File: src/rtl/sqdet_arbiter.sv
// ---------------------------------------------------------------------------
// sqdet_arbiter
//
// Shares one external serial sequence detector between NREQ requesters.
// A granted requester's FRAME_W-bit frame is latched, the detector is cleared
// for one cycle, the frame is shifted out MSB first while the detector's Mealy
// match output is counted, and a one-cycle report carries the requester index,
// the number of match cycles and the match value seen on the final bit.
//
// Configuration macro:
//   SQDET_ARB_FIXED_PRIO_EN  defined   -> fixed priority, lowest index wins
//                            undefined -> round-robin starting after the last
//                                         granted index (default build)
//
// Ports:
//   clk         in   single clock, rising edge
//   rst         in   asynchronous active-low reset
//   req         in   [NREQ]          per-requester level request
//   frame_data  in   [NREQ*FRAME_W]  requester i frame at [i*FRAME_W +: FRAME_W]
//   ack         out  [NREQ]          one-hot grant pulse, frame captured this cycle
//   busy        out                  frame in flight (CLEAR, SHIFT, REPORT)
//   det_din     out                  serial bit to the detector
//   det_rst_n   out                  active-low clear to the detector
//   det_dout    in                   detector match for the current det_din
//   done        out                  one-cycle pulse in the REPORT cycle
//   done_id     out  [$clog2(NREQ)]  requester index of the finished frame
//   hit_cnt     out  [CNT_W]         match cycles counted during the frame
//   last_hit    out                  match value on the final frame bit
// ---------------------------------------------------------------------------
module sqdet_arbiter #(
    parameter int NREQ    = 4,
    parameter int FRAME_W = 8,
    parameter int CNT_W   = $clog2(FRAME_W + 1)
) (
    input  logic                       clk,
    input  logic                       rst,
    input  logic [NREQ-1:0]            req,
    input  logic [NREQ*FRAME_W-1:0]    frame_data,
    output logic [NREQ-1:0]            ack,
    output logic                       busy,
    output logic                       det_din,
    output logic                       det_rst_n,
    input  logic                       det_dout,
    output logic                       done,
    output logic [$clog2(NREQ)-1:0]    done_id,
    output logic [CNT_W-1:0]           hit_cnt,
    output logic                       last_hit
);

    localparam int ID_W  = $clog2(NREQ);
    localparam int BIT_W = $clog2(FRAME_W);
    localparam logic [BIT_W-1:0] LAST_BIT = BIT_W'(FRAME_W - 1);
    localparam logic [CNT_W-1:0] CNT_MAX  = CNT_W'(FRAME_W);

    typedef enum logic [1:0] {
        IDLE,
        CLEAR,
        SHIFT,
        REPORT
    } state_t;

    state_t              state;
    state_t              next_state;
    logic                any_req;
    logic [ID_W-1:0]     sel;
    logic [FRAME_W-1:0]  frame_reg;
    logic [BIT_W-1:0]    bit_cnt;
    logic [CNT_W-1:0]    work_cnt;
    logic [CNT_W-1:0]    hit_next;
    logic [ID_W-1:0]     cur_id;
    logic [ID_W-1:0]     done_id_r;
    logic [CNT_W-1:0]    hit_cnt_r;
    logic                last_hit_r;

`ifndef SQDET_ARB_FIXED_PRIO_EN
    logic [ID_W-1:0]     last_ptr;
    logic                found;
`endif

    assign any_req = |req;

    // Requester selection. Round-robin scans upward from the slot after the
    // last grant, so a requester that stays high is only served again after
    // every other pending requester has had its turn.
`ifdef SQDET_ARB_FIXED_PRIO_EN
    always_comb begin
        sel = '0;
        for (int i = NREQ - 1; i >= 0; i--) begin
            if (req[i]) begin
                sel = ID_W'(i);
            end
        end
    end
`else
    always_comb begin
        sel   = '0;
        found = 1'b0;
        for (int k = 1; k <= NREQ; k++) begin
            if (!found && req[(int'(last_ptr) + k) % NREQ]) begin
                sel   = ID_W'((int'(last_ptr) + k) % NREQ);
                found = 1'b1;
            end
        end
    end

    // Last-granted pointer; resetting it to the top index hands requester 0
    // first priority out of reset.
    always_ff @(posedge clk or negedge rst) begin
        if (!rst) begin
            last_ptr <= ID_W'(NREQ - 1);
        end else if (state == IDLE && any_req) begin
            last_ptr <= sel;
        end
    end
`endif

    // Next-state logic
    always_comb begin
        next_state = state;
        case (state)
            IDLE:    if (any_req) next_state = CLEAR;
            CLEAR:   next_state = SHIFT;
            SHIFT:   if (bit_cnt == LAST_BIT) next_state = REPORT;
            REPORT:  next_state = IDLE;
            default: next_state = IDLE;
        endcase
    end

    // Saturating hit count including the match of the bit currently on det_din
    assign hit_next = (det_dout && work_cnt != CNT_MAX) ? work_cnt + 1'b1 : work_cnt;

    // State register and datapath. The result registers are loaded on the
    // final SHIFT edge so they are valid throughout REPORT and then hold.
    always_ff @(posedge clk or negedge rst) begin
        if (!rst) begin
            state      <= IDLE;
            frame_reg  <= '0;
            bit_cnt    <= '0;
            work_cnt   <= '0;
            cur_id     <= '0;
            done_id_r  <= '0;
            hit_cnt_r  <= '0;
            last_hit_r <= 1'b0;
        end else begin
            state <= next_state;
            case (state)
                IDLE: begin
                    if (any_req) begin
                        frame_reg <= frame_data[int'(sel)*FRAME_W +: FRAME_W];
                        cur_id    <= sel;
                    end
                end
                CLEAR: begin
                    bit_cnt  <= '0;
                    work_cnt <= '0;
                end
                SHIFT: begin
                    frame_reg <= {frame_reg[FRAME_W-2:0], 1'b0};
                    bit_cnt   <= bit_cnt + 1'b1;
                    work_cnt  <= hit_next;
                    if (bit_cnt == LAST_BIT) begin
                        done_id_r  <= cur_id;
                        hit_cnt_r  <= hit_next;
                        last_hit_r <= det_dout;
                    end
                end
                default: ;
            endcase
        end
    end

    // Outputs. ack is combinational so the frame is captured in the grant
    // cycle; gating with rst keeps it low while reset is held.
    assign ack       = (state == IDLE && any_req && rst) ? (NREQ'(1) << sel) : '0;
    assign busy      = (state != IDLE);
    assign done      = (state == REPORT);
    assign det_din   = (state == SHIFT) ? frame_reg[FRAME_W-1] : 1'b0;
    assign det_rst_n = rst && (state != CLEAR);
    assign done_id   = done_id_r;
    assign hit_cnt   = hit_cnt_r;
    assign last_hit  = last_hit_r;

endmodule

File: config.mk
export PLATFORM = ihp-sg13g2
export DESIGN_NAME = sqdet_arbiter
export DESIGN_NICKNAME = d
export VERILOG_FILES = /design/src/rtl/sqdet_arbiter.sv
export SDC_FILE = /design/constraint.sdc
export NUM_CORES = 1
export LEC_CHECK = 0
export ABC_AREA = 1
export BUFFER_PORTS_ARGS = -buffer_cell sg13g2_buf_4
export CORE_MARGIN = 17
export CORE_UTILIZATION = 45
export DETAILED_ROUTE_END_ITERATION = 16
export HOLD_SLACK_MARGIN = 0.12
export PLACE_DENSITY = 0.69
export RECOVER_POWER = 25
export SLEW_MARGIN = 20
export SYNTH_ARGS = -nofsm -noshare
export SYNTH_HDL_FRONTEND = slang
export SYNTH_SLANG_ARGS = --single-unit
File: constraint.sdc
create_clock -name clk -period 3.7 [get_ports clk]
set_clock_uncertainty 0.15 [all_clocks]
set_input_delay 0.555 -clock clk [delete_from_list [all_inputs] [get_ports clk]]
set_output_delay 0.555 -clock clk [all_outputs]
set_load 0.02 [all_outputs]
File: ihp-sg13g2_excerpts/config.mk
# Excerpt of ihp-sg13g2/config.mk
# The design's config.mk overrides what is set with ?=.
export DONT_USE_CELLS += \
sg13g2_lgcp_1 \
sg13g2_sighold \
sg13g2_slgcp_1 \
sg13g2_dfrbp_2
export IO_PLACER_V ?= Metal2
export IO_PLACER_H ?= Metal3
export MIN_ROUTING_LAYER    ?= Metal2
export MAX_ROUTING_LAYER    ?= Metal5
File: ihp-sg13g2_excerpts/tech.lef
# Excerpt of ihp-sg13g2/lef/sg13g2_tech.lef
LAYER Metal1
  TYPE ROUTING ;
  DIRECTION HORIZONTAL ;
  PITCH 0.42 ;
  WIDTH 0.16 ;
END Metal1
LAYER Metal2
  TYPE ROUTING ;
  DIRECTION VERTICAL ;
  PITCH 0.48 ;
  WIDTH 0.20 ;
END Metal2
LAYER Metal3
  TYPE ROUTING ;
  DIRECTION HORIZONTAL ;
  PITCH 0.42 ;
  WIDTH 0.20 ;
END Metal3
LAYER Metal4
  TYPE ROUTING ;
  DIRECTION VERTICAL ;
  PITCH 0.48 ;
  WIDTH 0.20 ;
END Metal4
LAYER Metal5
  TYPE ROUTING ;
  DIRECTION HORIZONTAL ;
  PITCH 0.42 ;
  WIDTH 0.20 ;
END Metal5
# Excerpt of ihp-sg13g2/lef/sg13g2_stdcell.lef
SITE CoreSite
  CLASS CORE ;
  SIZE 0.48 BY 3.78 ;
END CoreSite
File: ihp-sg13g2_excerpts/setRC.tcl
# Excerpt of ihp-sg13g2/setRC.tcl
# kohm/um and pF/um, for estimates until the routed wires are extracted.
set_layer_rc -layer Metal2 -resistance 2.53519E-03 -capacitance 1.69121E-04
set_layer_rc -layer Metal3 -resistance 1.54329E-03 -capacitance 1.82832E-04
set_layer_rc -layer Metal4 -resistance 6.31424E-04 -capacitance 1.66454E-04
set_layer_rc -layer Metal5 -resistance 6.84051E-04 -capacitance 8.57431E-05
set_wire_rc -signal -resistance 2.07259E-03 -capacitance 1.73072E-04
set_wire_rc -clock -resistance 2.48603E-03 -capacitance 1.44812E-04
File: ihp-sg13g2_excerpts/cells.lib
/* An excerpt, not the whole library; the values are those that the flow read. It holds, for a
   selection of cell families, the type with the most total area after synthesis of the first run.
   It also covers part of the worst setup path after layout of the first run. Delay tables are given
   for some arcs of that path. The other tables are samples, cut to their first index points. Other
   cells, attributes and tables are omitted. */
/* ihp-sg13g2/lib/sg13g2_stdcell_typ_1p20V_25C.lib */
library (sg13g2_stdcell_typ_1p20V_25C) {
  delay_model : table_lookup;
  capacitive_load_unit (1,pf);
  leakage_power_unit : "1pW";
  time_unit : "1ns";
  voltage_unit : "1V";
  input_threshold_pct_fall : 50;
  input_threshold_pct_rise : 50;
  nom_temperature : 25;
  nom_voltage : 1.2;
  output_threshold_pct_fall : 50;
  output_threshold_pct_rise : 50;
  slew_lower_threshold_pct_fall : 20;
  slew_lower_threshold_pct_rise : 20;
  slew_upper_threshold_pct_fall : 80;
  slew_upper_threshold_pct_rise : 80;
  operating_conditions (sg13g2_stdcell_typ_1p20V_25C) {
    process : 1;
    temperature : 25;
    voltage : 1.2;
  }
  power_lut_template (POWER_7x7ds1) {
    variable_1 : input_transition_time;
    variable_2 : total_output_net_capacitance;
  }
  lu_table_template (TIMING_DELAY_7x7ds1) {
    variable_1 : input_net_transition;
    variable_2 : total_output_net_capacitance;
  }
  power_lut_template (passive_POWER_7x1ds1) {
    variable_1 : input_transition_time;
  }
  cell (sg13g2_dfrbpq_1) {
    area : 48.9888;
    cell_leakage_power : 510.516;
    pin (Q) {
      direction : "output";
      function : "IQ";
      max_capacitance : 0.3;
      timing () {
        related_pin : "CLK";
        timing_sense : non_unate;
        timing_type : rising_edge;
        cell_rise (TIMING_DELAY_7x7ds1) {
          index_1 ("0.0186, 0.0966, 0.174, 0.3294, 0.6408, 1.263, 2.5074");
          index_2 ("0.001, 0.0234, 0.039, 0.0648, 0.108, 0.18, 0.3");
          values ( \
            "0.156312, 0.221556, 0.264872, 0.336742, 0.456284, 0.655461, 0.98727", \
            "0.193883, 0.259702, 0.303134, 0.374646, 0.494267, 0.693571, 1.02603", \
            "0.219552, 0.28525, 0.328671, 0.400172, 0.519756, 0.718981, 1.05283", \
            "0.258003, 0.323679, 0.367198, 0.438686, 0.558207, 0.75734, 1.0894", \
            "0.313349, 0.378983, 0.422406, 0.494019, 0.613563, 0.812697, 1.14462", \
            "0.389671, 0.455303, 0.498808, 0.570266, 0.689911, 0.889149, 1.22102", \
            "0.492522, 0.55849, 0.601935, 0.673454, 0.793027, 0.992345, 1.32417" \
          );
        }
      }
    }
    pin (CLK) {
      direction : "input";
      capacitance : 0.00276968;
      internal_power () {
        rise_power (passive_POWER_7x1ds1) {
          index_1 ("0.0186, 0.0966");
          values ( \
            "0.0110468, 0.0106605" \
          );
        }
      }
    }
    pin (D) {
      direction : "input";
      capacitance : 0.00141962;
    }
    pin (RESET_B) {
      direction : "input";
      capacitance : 0.00508666;
    }
    ff (IQ,IQN) {
      clear : "RESET_B'";
      clocked_on : "CLK";
      next_state : "D";
    }
  }
  cell (sg13g2_nand2_1) {
    area : 7.2576;
    cell_leakage_power : 81.2456;
    pin (Y) {
      direction : "output";
      function : "!(A*B)";
      max_capacitance : 0.3;
      timing () {
        related_pin : "A";
        timing_sense : negative_unate;
        timing_type : combinational;
        cell_fall (TIMING_DELAY_7x7ds1) {
          index_1 ("0.0186, 0.0966, 0.174, 0.3294, 0.6408, 1.263, 2.5074");
          index_2 ("0.001, 0.0234, 0.039, 0.0648, 0.108, 0.18, 0.3");
          values ( \
            "0.0301493, 0.124142, 0.187883, 0.29313, 0.469409, 0.762919, 1.25192", \
            "0.0529312, 0.165599, 0.230177, 0.335584, 0.511926, 0.805905, 1.2946", \
            "0.0657727, 0.201198, 0.27019, 0.377409, 0.55381, 0.84744, 1.33675", \
            "0.083334, 0.257155, 0.338092, 0.455491, 0.636576, 0.930417, 1.41947", \
            "0.108238, 0.339725, 0.442995, 0.58445, 0.789091, 1.09727, 1.58804", \
            "0.142924, 0.458353, 0.594399, 0.778627, 1.03151, 1.38982, 1.91688", \
            "0.191579, 0.617376, 0.80621, 1.05328, 1.38733, 1.84044, 2.47157" \
          );
        }
      }
      internal_power () {
        related_pin : "B";
        rise_power (POWER_7x7ds1) {
          index_1 ("0.0186, 0.0966");
          index_2 ("0.001, 0.0234, 0.039");
          values ( \
            "0.00191815, 0.00206323, 0.00203896", \
            "0.00176814, 0.00192937, 0.00193448" \
          );
        }
      }
    }
    pin (A) {
      direction : "input";
      capacitance : 0.00288593;
    }
    pin (B) {
      direction : "input";
      capacitance : 0.00297812;
    }
  }
  cell (sg13g2_nor2_1) {
    area : 7.2576;
    cell_leakage_power : 82.9235;
    pin (Y) {
      direction : "output";
      function : "!(A+B)";
      max_capacitance : 0.3;
    }
    pin (A) {
      direction : "input";
      capacitance : 0.00304068;
    }
    pin (B) {
      direction : "input";
      capacitance : 0.00291906;
    }
  }
  cell (sg13g2_nor2b_2) {
    area : 12.7008;
    pin (Y) {
      direction : "output";
      function : "!(A+!B_N)";
      max_capacitance : 0.6;
      timing () {
        related_pin : "A";
        timing_sense : negative_unate;
        timing_type : combinational;
        cell_fall (TIMING_DELAY_7x7ds1) {
          index_1 ("0.0186, 0.0966, 0.174, 0.3294, 0.6408, 1.263, 2.5074");
          index_2 ("0.001, 0.0468, 0.078, 0.1296, 0.216, 0.36, 0.6");
          values ( \
            "0.0200522, 0.0762119, 0.112291, 0.171912, 0.271965, 0.438044, 0.715133", \
            "0.0392955, 0.122412, 0.161426, 0.222074, 0.321781, 0.488043, 0.765435", \
            "0.0494213, 0.157155, 0.202748, 0.268606, 0.370846, 0.537196, 0.814311", \
            "0.06187, 0.209249, 0.267419, 0.347226, 0.46118, 0.633665, 0.911071", \
            "0.0779327, 0.285803, 0.365152, 0.469308, 0.611523, 0.81034, 1.10478", \
            "0.0969394, 0.391791, 0.504998, 0.648573, 0.839886, 1.09313, 1.44283", \
            "0.116019, 0.526807, 0.692118, 0.90115, 1.1668, 1.51546, 1.96978" \
          );
        }
      }
    }
    pin (A) {
      direction : "input";
      capacitance : 0.00567165;
    }
    pin (B_N) {
      direction : "input";
      capacitance : 0.00268047;
    }
  }
}
=== Word-level counts from Yosys, hierarchy flattened ===
Index checks and enable logic that the tools add are counted.

* Word-level logic and storage cells: 85
* Output and inout bits: 15
* Flip-flop bits (word level): 28

* Muxes and demuxes: 29
* Reduce and logical (&&, ||, !) cells: 23
* $lt $le $gt $ge: 4
* Add/subtract/negate cells: 6
* Bitwise gates (word level): 4
* Shift operators: 2
* Equality and inequality tests: 8

{| class="wikitable"
|+ Operator list
! kind !! count
|-
| variable part select 32 x 6 -> 8 bit || 1
|-
| less-than comparator 3 x 4 -> 1 bit, second input constant || 4
|-
| case mux 8 bit (2 select lines) || 1
|-
| 2-to-1 mux 1 bit || 12
|-
| 2-to-1 mux 2 bit || 6
|-
| binary-select mux 1 bit (select 2 bit) || 4
|-
| 2-to-1 mux 4 bit || 2
|-
| 2-to-1 mux 8 bit || 1
|-
| case mux 2 bit (4 select lines) || 1
|-
| case mux 4 bit (2 select lines) || 1
|-
| AND reduction 2 bit || 4
|-
| OR reduction 2 bit || 4
|-
| logical AND 1 bit || 7
|-
| case mux 3 bit (2 select lines) || 1
|-
| nonzero test 2 bit || 3
|-
| adder 2 x 1 -> 2 bit, second input constant || 2
|-
| adder 2 bit, second input constant || 2
|-
| adder 4 x 1 -> 4 bit, second input constant || 1
|-
| bitwise AND 1 bit, first input constant || 4
|-
| equality test 2 bit, second input constant || 2
|-
| != test 2 bit, second input constant || 2
|-
| != test 4 bit, second input constant || 1
|-
| OR reduction 4 bit || 1
|-
| << shifter 1 x 2 -> 4 bit, first input constant || 1
|-
| 6 further kinds || 8
|}

=== Depth between registers and ports, before layout ===
Gate-level depths: netlist of the first run.

* Depth in word-level cells: 19
* Gate-level depth with buffers: 17
* Gate-level depth less buffers: 15

=== Least setup slack after synthesis of the first run ===
OpenSTA, ideal clock, no wires.

* Path type: in2out
* Start point: input req[3]
* End point: output ack[1]
* Arrival: 1.427 ns
* Stages: 10
* Slack: 1.568 ns
* Buffers on the path: 1
* Cells stage by stage: inv_1 -> nand2_1 -> nand2_1 -> nor2_1 -> nor2_1 -> nand3_1 -> nand2_1 -> nand2_2 -> buf_4 -> nor3_1

* Cells in the longest elaborated chain, start to end: 15
* Elaborated cells between the ends (all ways): 30
* Those cells by class: 1 x shift; 20 x mux; 9 x reduce/logical

{| class="wikitable"
|+ RTL lines
! item !! RTL line !! source
|-
| start: declaration || 37 || <nowiki>input logic [NREQ-1:0] req,</nowiki>
|-
| binary-select mux 1 bit (select 2 bit) || 99 || <nowiki>if (!found && req[(int'(last_ptr) + k) % NREQ]) begin</nowiki>
|-
| 2-to-1 mux 1 bit (not written as such) (2 in series) || 99 ||
|-
| 2-to-1 mux 1 bit || 99 ||
|-
| zero test 1 bit || 99 ||
|-
| logical AND 1 bit || 99 ||
|-
| 2-to-1 mux 1 bit || 99 ||
|-
| zero test 1 bit || 99 ||
|-
| logical AND 1 bit || 99 ||
|-
| 2-to-1 mux 1 bit || 99 ||
|-
| zero test 1 bit || 99 ||
|-
| logical AND 1 bit || 99 ||
|-
| 2-to-1 mux 2 bit || 99 ||
|-
| << shifter 1 x 2 -> 4 bit || 174 || <nowiki>assign ack = (state == IDLE && any_req && rst) ? (NREQ'(1) << sel) : '0;</nowiki>
|-
| 2-to-1 mux 4 bit * || 174 ||
|-
| end: declaration || 39 || <nowiki>output logic [NREQ-1:0] ack,</nowiki>
|}

Mark *: on every way between the ends. The rest lies on a longest branch, timed or not. The select of a mux whose other input is x is not followed.

=== Final worst setup path of the first run ===
* Start point: register last_ptr[0]
* End point: output ack[2]

* Cells in the longest elaborated chain, start to end: 16
* Elaborated cells between the ends (all ways): 31
* Those cells by class: 4 x add/sub; 1 x shift; 20 x mux; 6 x reduce/logical

{| class="wikitable"
|+ RTL lines
! item !! RTL line !! source
|-
| start: declaration || 76 || <nowiki>logic [ID_W-1:0] last_ptr;</nowiki>
|-
| start signal: assignment || 110 || <nowiki>last_ptr <= ID_W'(NREQ - 1);</nowiki>
|-
| start signal: assignment || 112 || <nowiki>last_ptr <= sel;</nowiki>
|-
| adder 2 x 1 -> 2 bit || 99, 100 ||
|-
| binary-select mux 1 bit (select 2 bit) || 99 ||
|-
| 2-to-1 mux 1 bit (not written as such) (2 in series) || 99 ||
|-
| 2-to-1 mux 1 bit || 99 ||
|-
| zero test 1 bit || 99 ||
|-
| logical AND 1 bit || 99 ||
|-
| 2-to-1 mux 1 bit || 99 ||
|-
| zero test 1 bit || 99 ||
|-
| logical AND 1 bit || 99 ||
|-
| 2-to-1 mux 1 bit || 99 ||
|-
| zero test 1 bit || 99 ||
|-
| logical AND 1 bit || 99 ||
|-
| 2-to-1 mux 2 bit * || 99 ||
|-
| << shifter 1 x 2 -> 4 bit * || 174 ||
|-
| 2-to-1 mux 4 bit * || 174 ||
|}

Marks and branches as above.

=== The excerpt's cells in the synthesized netlist of the first run ===
{| class="wikitable"
|+ Cells by type
! cell !! count !! area (sq um)
|-
| dfrbpq_1 || 28 || 1371.7
|-
| nand2_1 || 87 || 631.4
|-
| nor2_1 || 24 || 174.2
|-
| nor2b_2 || 1 || 12.7
|-
| other types (21) || 127 || 1212.0
|-
| total || 267 || 3402.0
|}

=== Worst setup path after layout of the first run, arc by arc ===
With extracted wires. A load is pins plus wire; the timer also models wire resistance, so a delay can differ from the table's value at that load.

* Path type: reg2out
* Launch clock arrival: 0.1890 ns

{| class="wikitable"
|+ Arc by arc
! cell !! timing arc !! edges !! input wire delay (ns) !! input transition (ns) !! load capacitance (pF) !! arc delay (ns) !! arrival at the output (ns)
|-
| dfrbpq_1 || CLK->Q || rise->rise || 0.0000 || 0.0448 || 0.0356 || 0.2679 || 0.4569
|-
| buf_1 || A->X || rise->rise || 0.0005 || 0.1494 || 0.0315 || 0.1863 || 0.6437
|-
| xnor2_1 || B->Y || rise->rise || 0.0005 || 0.1346 || 0.0147 || 0.1751 || 0.8193
|-
| nor2_2 || A->Y || rise->fall || 0.0001 || 0.1573 || 0.0111 || 0.0841 || 0.9036
|-
| nor2_2 || A->Y || fall->rise || 0.0001 || 0.0529 || 0.0162 || 0.0970 || 1.0006
|-
| nand2_1 || A->Y || rise->fall || 0.0002 || 0.0854 || 0.0038 || 0.0632 || 1.0640
|-
| nor2_1 || B->Y || fall->rise || 0.0000 || 0.0449 || 0.0071 || 0.0805 || 1.1444
|-
| nor2b_2 || A->Y || rise->fall || 0.0001 || 0.0780 || 0.0070 || 0.0448 || 1.1893
|-
| nand2_2 || A->Y || fall->rise || 0.0001 || 0.0295 || 0.0106 || 0.0376 || 1.2269
|-
| buf_1 || A->X || rise->rise || 0.0001 || 0.0476 || 0.0382 || 0.1690 || 1.3960
|-
| nand2_2 || A->Y || rise->fall || 0.0006 || 0.1611 || 0.0229 || 0.1258 || 1.5224
|-
| nor2_1 || B->Y || fall->rise || 0.0002 || 0.1002 || 0.0046 || 0.0825 || 1.6051
|-
| buf_4 || A->X || rise->rise || 0.0000 || 0.0694 || 0.0240 || 0.1168 || 1.7219
|}

* Arrival: 1.7222 ns
* Data required time: 2.9950 ns
* Slack: 1.2728 ns

==> run summary, run 1 <==
vias per cell: 5.38
wire per inst: 20.2 um
vias in the first global route: 1837
clk slew on worst S/H paths: 0.05 ns
Largest register FFs: 8
hold path depth: 2
status: finished clean
#FFs+latches synth: 28
chip width: 121 um
# hold bufs at CTS: 0
FF-to-FF path depth: 15
Reg2Reg Setup Slack: 1.68 ns
Cells after Synth: 267
net count reported at finish: 374
average instance area after synthesis: 12.7 um2
final WL: 6720 um
Final setup viols: 0
Min-Delay Path Class: flip-flop to flip-flop
Mapped Area: 3400 um2
part of the cycle the worst path needs: 65.6%
Final Cell Area: 4270 um2
Critical Path RT: 2.99 ns
antenna cells: 0
Final Hold Fails: 0
Die ar.: 14600 um2
TritonCTS Buffers: 5
synth unique cells: 25
minimum clock period: 2.43 ns
CTS sink count: 28
Slew @ Worst Pin: 0.305 ns
post-cts gate resize count: 0
share of layout cells above drive strength 1: 21.3%
hold endpoint: frame_reg[7]
CP endpoint kind: primary output
core area: 7190 um2
IO Pins: 54
Synth Warn #: 1
max-fanout violation count: 0
antenna violations before repair: 0
antenna-violating nets left: 0
RR Startpoint: last_ptr[0]
crit start category: flip-flop
Mapped Nets: 306
Max Cap Viol: 0
max-slew violations: 0
DRC viols: 0
port bufs: 53
hold slack: 0.144 ns
detailed router's first-iteration violation count: 75
RSZ-0062 raised after global routing: no
GRT Total Usage: 6.55%
global-route wire length before repair: 10900 um
DRT Pass-1 Iters: 4
Crit Path Class: flip-flop to primary output
DPL Wire Length: 5680 um
Vias: 1793
crit-path max FO: 8
post-CTS setup buffers: 0
Tapcells: 0
clock latency on the worst-skew pair: 0.19 ns
clk root buf: buf_4
Cell Area, Placed: 4200 um2
final global-route overflow total: 0
HP Start: frame_reg[7]
WP data arrival: 1.72 ns
routability cong.: 0.472
relative slew slack: 87.8%
fmax: 412 MHz
CTS H-tree depth: 2
area growth from synthesis to layout: 25.4%
Die Ht: 121 um
placed cells: 328
num rows: 22
sequential share of the synthesized area: 40.3%
pin count of the biggest net entering global routing: 9
r2r endpoint: frame_reg[5]
non-filler cells, final: 333
Starting Density: 47.3%
setup TNS: 0 ns
CTS tree: built
CTS max path bufs: 2
-- final cells by class --
class                      count  area (um2)
timing repair buffer          66         856
sequential                    28        1370
fill                         420        2920
clock buffer                   5        72.6
inverter                      24         132
multi-input combinational    210        1830
-- cell usage after synthesis, drive strengths merged --
cell	count	area, um2
xnor2	4	58.1
and3	1	12.7
a21oi	13	118
a22oi	1	10.8
inv	24	132
nand2	91	675
buf	5	61.7
nor2b	15	140
mux2	3	54.4
xor2	1	14.5
a21o	10	127
nor4	2	21.8
nor3	6	61.7
dfrbpq	28	1370
nand3	21	191
nor2	32	261
o21ai	10	90.7
-- worst max-delay path by stage --
stage / startpoint / to / slack (ns)
2_1_floorplan: req[3] / ack[1] / 1.57
6_report: last_ptr[0] / ack[2] / 1.27
5_1_grt: last_ptr[0] / ack[2] / 1.11
4_1_cts: last_ptr[0] / ack[2] / 1.26
3_5_place_dp: req[3] / ack[2] / 1.32
3_3_place_gp: req[1] / ack[2] / 1.37
-- through the flow --
| stage | util (%) | setup WS [ns] |
|---|---|---|
| 3_5_place_dp | 58.5 | 1.32 |
| 4_1_cts | 59.5 | 1.26 |
| 5_1_grt | 59.4 | 1.11 |
| 6_report | 59.4 | 1.27 |
| 2_1_floorplan | - | 1.57 |
| 3_3_place_gp | 58.5 | 1.37 |
-- logic make-up after synthesis --
| family | after synthesis | synth area share, % |
|---|---|---|
| AND/OR/NAND/NOR | 168 | 40.1 |
| AO/OA/AOI/OAI | 34 | 10.2 |
| buffers and inverters | 29 | 5.71 |
| flip-flops | 28 | 40.3 |
| XOR/XNOR | 5 | 2.13 |
| multiplexers | 3 | 1.60 |
-- cells in the final DEF, fill, tap and decap left out, drive strengths merged, types with 6 or more instances in the layout --
| master | instances |
|---|---|
| a21o | 10 |
| nor2b | 15 |
| dfrbpq | 28 |
| nor2 | 32 |
| o21ai | 10 |
| nor3 | 6 |
| nand3 | 21 |
| inv | 24 |
| nand2 | 91 |
| buf | 71 |
| a21oi | 13 |
-- per-layer routing --
metal / track usage (%) / vias up / wire length [um]
Metal1: - / 1005 / -
Metal4: 0 / 0 / 90
Metal2: 17.5 / 758 / 4060
Metal5: 0 / - / 0
Metal3: 9.64 / 30 / 2560
-- critical path, stage by stage, from the launching register on --
cell and delay, ns:
dfrbpq_1 0.27, buf_1 0.19, xnor2_1 0.18, nor2_2 0.08, nor2_2 0.10, nand2_1 0.06
nor2_1 0.08, nor2b_2 0.04, nand2_2 0.04, buf_1 0.17, nand2_2 0.13, nor2_1 0.08
buf_4 0.12
Power of run 1 is left out: the tool's default activity adds up to more than one toggle a clock period on the data nets, which glitch-free logic cannot reach.
==> inputs of run 2 (changes only) <==
- PLACE_DENSITY: 0.69 -> 0.72
- clock period: 3.7 -> 2.1 ns (I/O delays scaled with it)
==> run 2 against run 1 <==
Net effect:
- die area unchanged
- sequential cell count unchanged
- critical endpoint is now ack[3]
- worst hold slack better by 0.0016 ns
- highest routed layer unchanged
- critical path depth down 3
- final cell count up 0.30%
- sequential share of layout area down 0.11 points
- global-route usage up 0.16 points
==> run summary, run 2 (synthesis gave the netlist of run 1 again) <==
status: finished clean
chip width: 121 um (unchanged)
CTS max path bufs: 2 (unchanged)
non-filler cells, final: 334 (+0.30%)
Final setup viols: 0 (unchanged)
global-route wire length before repair: 11100 um (+1.6%)
antenna cells: 0 (unchanged)
Cell Area, Placed: 4190 um2 (-0.35%)
Die ar.: 14600 um2 (unchanged)
antenna violations before repair: 0 (unchanged)
num rows: 22 (unchanged)
vias in the first global route: 1835 (-0.11%)
WP data arrival: 1.52 ns (-0.20 ns)
area growth from synthesis to layout: 25.8%
net count reported at finish: 375 (+0.27%)
CTS tree: built
crit start category: flip-flop
routability cong.: 0.473 (+0.21%)
IO Pins: 54 (unchanged)
clk slew on worst S/H paths: 0.05 ns (about the same)
Max Cap Viol: 0 (unchanged)
detailed router's first-iteration violation count: 79 (+5.3%)
clk root buf: buf_4
TritonCTS Buffers: 5 (unchanged)
Reg2Reg Setup Slack: 0.26 ns (-1.42 ns)
PnR worst setup slack: 0.119 ns (-1.15 ns)
# hold bufs at CTS: 0 (unchanged)
final global-route overflow total: 0 (unchanged)
clock latency on the worst-skew pair: 0.19 ns (about the same)
placed cells: 326 (-0.61%)
Largest register FFs: 8 (unchanged)
share of layout cells above drive strength 1: 21.6% (+0.24 points)
most common cell after layout, fill and taps aside: nand2_1
CP endpoint kind: primary output
Critical Path RT: 1.63 ns (-1.36 ns)
port bufs: 53 (unchanged)
Crit Path Class: flip-flop to primary output
final WL: 6920 um (+3.1%)
pin count of the biggest net entering global routing: 9 (unchanged)
GRT Total Usage: 6.71% (+0.16 points)
crit-path max FO: 8 (unchanged)
Final Hold Fails: 0 (unchanged)
core area: 7190 um2 (unchanged)
Min-Delay Path Class: flip-flop to flip-flop
vias per cell: 5.48 (+1.8%)
origin of the worst setup path: last_ptr[0]
RR Startpoint: last_ptr[0]
fmax: 505 MHz
Worst Setup EP: ack[3]
max-fanout violation count: 0 (unchanged)
part of the cycle the worst path needs: 94.4%
fillcell total: 434 (+3.3%)
commonest cells after routing, fill and taps aside: nand2_1 (87), buf_4 (58), dfrbpq_1 (28)
Starting Density: 47.3% (unchanged)
r2r endpoint: frame_reg[4]
antenna-violating nets left: 0 (unchanged)
minimum clock period: 1.98 ns
relative slew slack: 87.7% (-0.16 points)
Vias: 1830 (+2.1%)
DPL Wire Length: 5820 um (+2.3%)
CTS H-tree depth: 2 (unchanged)
DRT Pass-1 Iters: 4 (unchanged)
wire per inst: 20.7 um (+2.8%)
max-slew violations: 0 (unchanged)
Die Ht: 121 um (unchanged)
DRC viols: 0 (unchanged)
Final Cell Area: 4280 um2 (+0.34%)
FF-to-FF path depth: 16 (+1)
Tapcells: 0 (unchanged)
pre-CTS WS: 0.222 ns (-1.10 ns)
CTS sink count: 28 (unchanged)
Slew @ Worst Pin: 0.309 ns (+0.00399 ns)
==> run 2: cell types whose count changed in the layout (fill, tap and decap cells not counted), sizes merged <==
| cell | before | now |
|---|---|---|
| buf | 71 | 72 |
==> run 2: final cells by class <==
class | count | area [um2] | area share [%]
Sequential cell | 28 | 1370 | 32.0
Multi-Input combinational cell | 210 | 1830 | 42.8
Inverter | 24 | 132 | 3.09
Clock buffer | 5 | 72.6 | 1.70
Timing Repair Buffer | 67 | 871 | 20.3
==> run 2: how the worst min path moves through the flow <==
stage / startpoint / end / cells past startpoint
floorplan: frame_reg[7] / frame_reg[7] / 2
global placement: frame_reg[0] / frame_reg[0] / 2
detailed placement: frame_reg[6] / frame_reg[6] / 2
CTS: frame_reg[6] / frame_reg[6] / 2
global route: frame_reg[2] / frame_reg[2] / 2
finish: frame_reg[6] / frame_reg[6] / 2
==> run 2: critical path: stages (launching register included) <==
cell	delay, ns
dfrbpq_1	0.23
buf_4	0.14
xnor2_1	0.16
nor2_2	0.09
nor2_2	0.10
nand3_1	0.09
nand2_1	0.06
nand2_2	0.14
nor3_1	0.18
buf_4	0.15
==> run 2: per-layer routing <==
metal,vias up,global-route usage [%],wire (um)
Metal5,-,0,0
Metal4,0,0,186
Metal3,34,9.17,2600
Metal1,1009,-,-
Metal2,787,18.8,4140
==> run 2: stage by stage <==
step                TNS [ns]  utilization (%)  hold slack (ns)
floorplan                  0                -            0.119
global placement           0             58.3            0.134
detailed placement         0             58.3            0.134
CTS                        0             59.3            0.150
global route        -0.00390             59.6            0.169
finish                     0             59.6            0.146
==> run 2: repair_timing <==
action | in CTS | in global routing
setup buffers | 0 | 3
setup endpoints to repair | 0 | 5
resized for setup | 0 | 2
endpoints found under the hold margin | 0 | 0
Power of run 2 is left out for the same reason.
==> inputs of run 3 (changes only) <==
==> constraint.sdc (replaced) <==
create_clock -name clk -period 2.1 [get_ports clk]
set_clock_uncertainty 0.15 [all_clocks]
set_input_delay 0.105 -clock clk [delete_from_list [all_inputs] [get_ports clk]]
set_output_delay 0.105 -clock clk [all_outputs]
set_load 0.02 [all_outputs]
==> run 3 against run 2 <==
Net effect:
- maximum frequency increased by 4.6%
- final cell count rose by 4.2%
- non-clock buffer count up 14
- largest cell class unchanged
==> run summary, run 3 (synthesis gave the netlist of run 1 again) <==
footprint of the multi-input gates: 1840 um2 (+0.20%)
routability cong.: 0.472 (-0.19%)
Max Cap Viol: 0 (unchanged)
CTS H-tree depth: 2 (unchanged)
part of the cycle the worst path needs: 90.2% (-4.2 points)
antenna-violating nets left: 0 (unchanged)
Final Cell Area: 4490 um2 (+4.8%)
num rows: 22 (unchanged)
RSZ-0062 raised after global routing: no
IO Pins: 54 (unchanged)
CTS sink count: 28 (unchanged)
Vias: 1918 (+4.8%)
CTS max path bufs: 2 (unchanged)
setup TNS: 0 ns (unchanged)
pin count of the biggest net entering global routing: 9 (unchanged)
fmax: 528 MHz (+4.6%)
crit start category: flip-flop
commonest cells after routing, fill and taps aside: nand2_1 (87), buf_4 (50), dfrbpq_1 (28)
Peak supply drop: 4.42 mV
wire per inst: 20.7 um (about the same)
WP data arrival: 1.64 ns (+0.12 ns)
clk root buf: buf_4
GRT Total Usage: 7.10% (+0.39 points)
Die Ht: 121 um (unchanged)
antenna cells: 0 (unchanged)
area growth from synthesis to layout: 31.8%
Final setup viols: 0 (unchanged)
Power Dens Cells: 656 nW/um2
vias per cell: 5.51 (+0.59%)
Critical Path RT: 1.85 ns (+0.22 ns)
core area: 7190 um2 (unchanged)
Tot Pwr: 2.94 mW
detailed router's first-iteration violation count: 89 (+13%)
leakage: 195 nW
clk slew on worst S/H paths: 0.05 ns (about the same)
Util after Layout: 62.4% (+2.9 points)
CTS tree: built
Slew @ Worst Pin: 0.314 ns (+0.00535 ns)
fillcell total: 408 (-6.0%)
DRT Pass-1 Iters: 4 (unchanged)
Die ar.: 14600 um2 (unchanged)
Tapcells: 0 (unchanged)
global-route wire length before repair: 11700 um (+5.9%)
DRC viols: 0 (unchanged)
max-slew violations: 0 (unchanged)
vias in the first global route: 1899 (+3.5%)
Reg area: 1370 um2 (unchanged)
Starting Density: 47.3% (unchanged)
TritonCTS Buffers: 5 (unchanged)
final global-route overflow total: 0 (unchanged)
share of layout cells above drive strength 1: 19.3% (-2.3 points)
final WL: 7210 um (+4.1%)
Crit Path Class: flip-flop to primary output
DPL Wire Length: 5630 um (-3.3%)
antenna violations before repair: 0 (unchanged)
clock latency on the worst-skew pair: 0.19 ns (about the same)
Min-Delay Path Class: input pin to flip-flop
crit-path max FO: 8 (unchanged)
most common cell after layout, fill and taps aside: nand2_1
chip width: 121 um (unchanged)
relative slew slack: 87.5% (-0.21 points)
Cell Area, Placed: 4190 um2 (unchanged)
port bufs: 53 (unchanged)
max-fanout violation count: 0 (unchanged)
Final Hold Fails: 0 (unchanged)
Largest register FFs: 8 (unchanged)
minimum clock period: 1.89 ns (-0.0878 ns)
status: finished clean
net count reported at finish: 389 (+3.7%)
CP endpoint kind: primary output
-- run 3: cell types whose count changed in the layout (fill, tap and decap cells not counted) --
cell / previous run / this run
buf_2: 0 / 2
buf_1: 14 / 17
buf_4: 58 / 50
nor2_1: 25 / 24
nor2_2: 7 / 8
dlygate4sd3_1: 0 / 17
-- run 3: critical path, stage by stage, from the launching register on --
cell and delay, ns:
dfrbpq_1 0.23, buf_2 0.16, xnor2_1 0.14, nand2_1 0.08, nand2_1 0.09, nor2_1 0.11, nand2_1 0.09, nand2_2 0.09
buf_2 0.15, nand2_2 0.10, nor2_1 0.08, buf_4 0.12
-- run 3: area by class of cell --
cell class | instances | share of cell area, %
clock buffer | 5 | 1.62
sequential | 28 | 30.6
inverter | 24 | 2.95
timing repair buffer | 81 | 23.9
multi-input combinational | 210 | 40.9
-- run 3: layer usage --
| layer | GRT usage, % | wire [um] |
|---|---|---|
| Metal2 | 20.0 | 4270 |
| Metal3 | 9.44 | 2650 |
| Metal4 | 0.227 | 276 |
| Metal5 | 0 | 12 |
-- run 3: power by group --
part / switching (mW) / internal [mW] / total, mW
logic: 0.989 / 0.615 / 1.60
registers: 0.0868 / 1.06 / 1.15
clock network: 0.102 / 0.0880 / 0.190
total: 1.18 / 1.76 / 2.94
-- run 3: worst paths after layout --
kind                            slack, ns      startpoint           end  cells past startpoint
max in group asynchronous            0.89             rst   work_cnt[3]                      4
worst min-delay path                 0.13  frame_data[29]  frame_reg[5]                      7
worst min register to register       0.14       cur_id[0]     cur_id[0]                      2
min in group asynchronous            0.42             rst   work_cnt[1]                      2
worst max-delay path                 0.21     last_ptr[0]        ack[2]                     11
worst max register to register       0.27     last_ptr[0]  frame_reg[7]                     14
-- run 3: timing repair --
action	4_1_cts	5_1_grt
hold endpoints to repair	14	0
hold buffers	17	0
setup buffers	0	0
setup endpoints to repair	0	3
gates resized for setup	0	2
-- run 3: per-stage QoR --
stage,hold slack (ns),setup WS [ns],cells
after detailed placement,0.131,0.212,326
after CTS,0.122,0.0984,348
after global routing,0.142,0.0572,348
after global placement,0.132,0.281,326
final,0.125,0.206,348
after floorplan,0.0520,0.666,267
No activity file was read; power rests on OpenSTA's default activity.
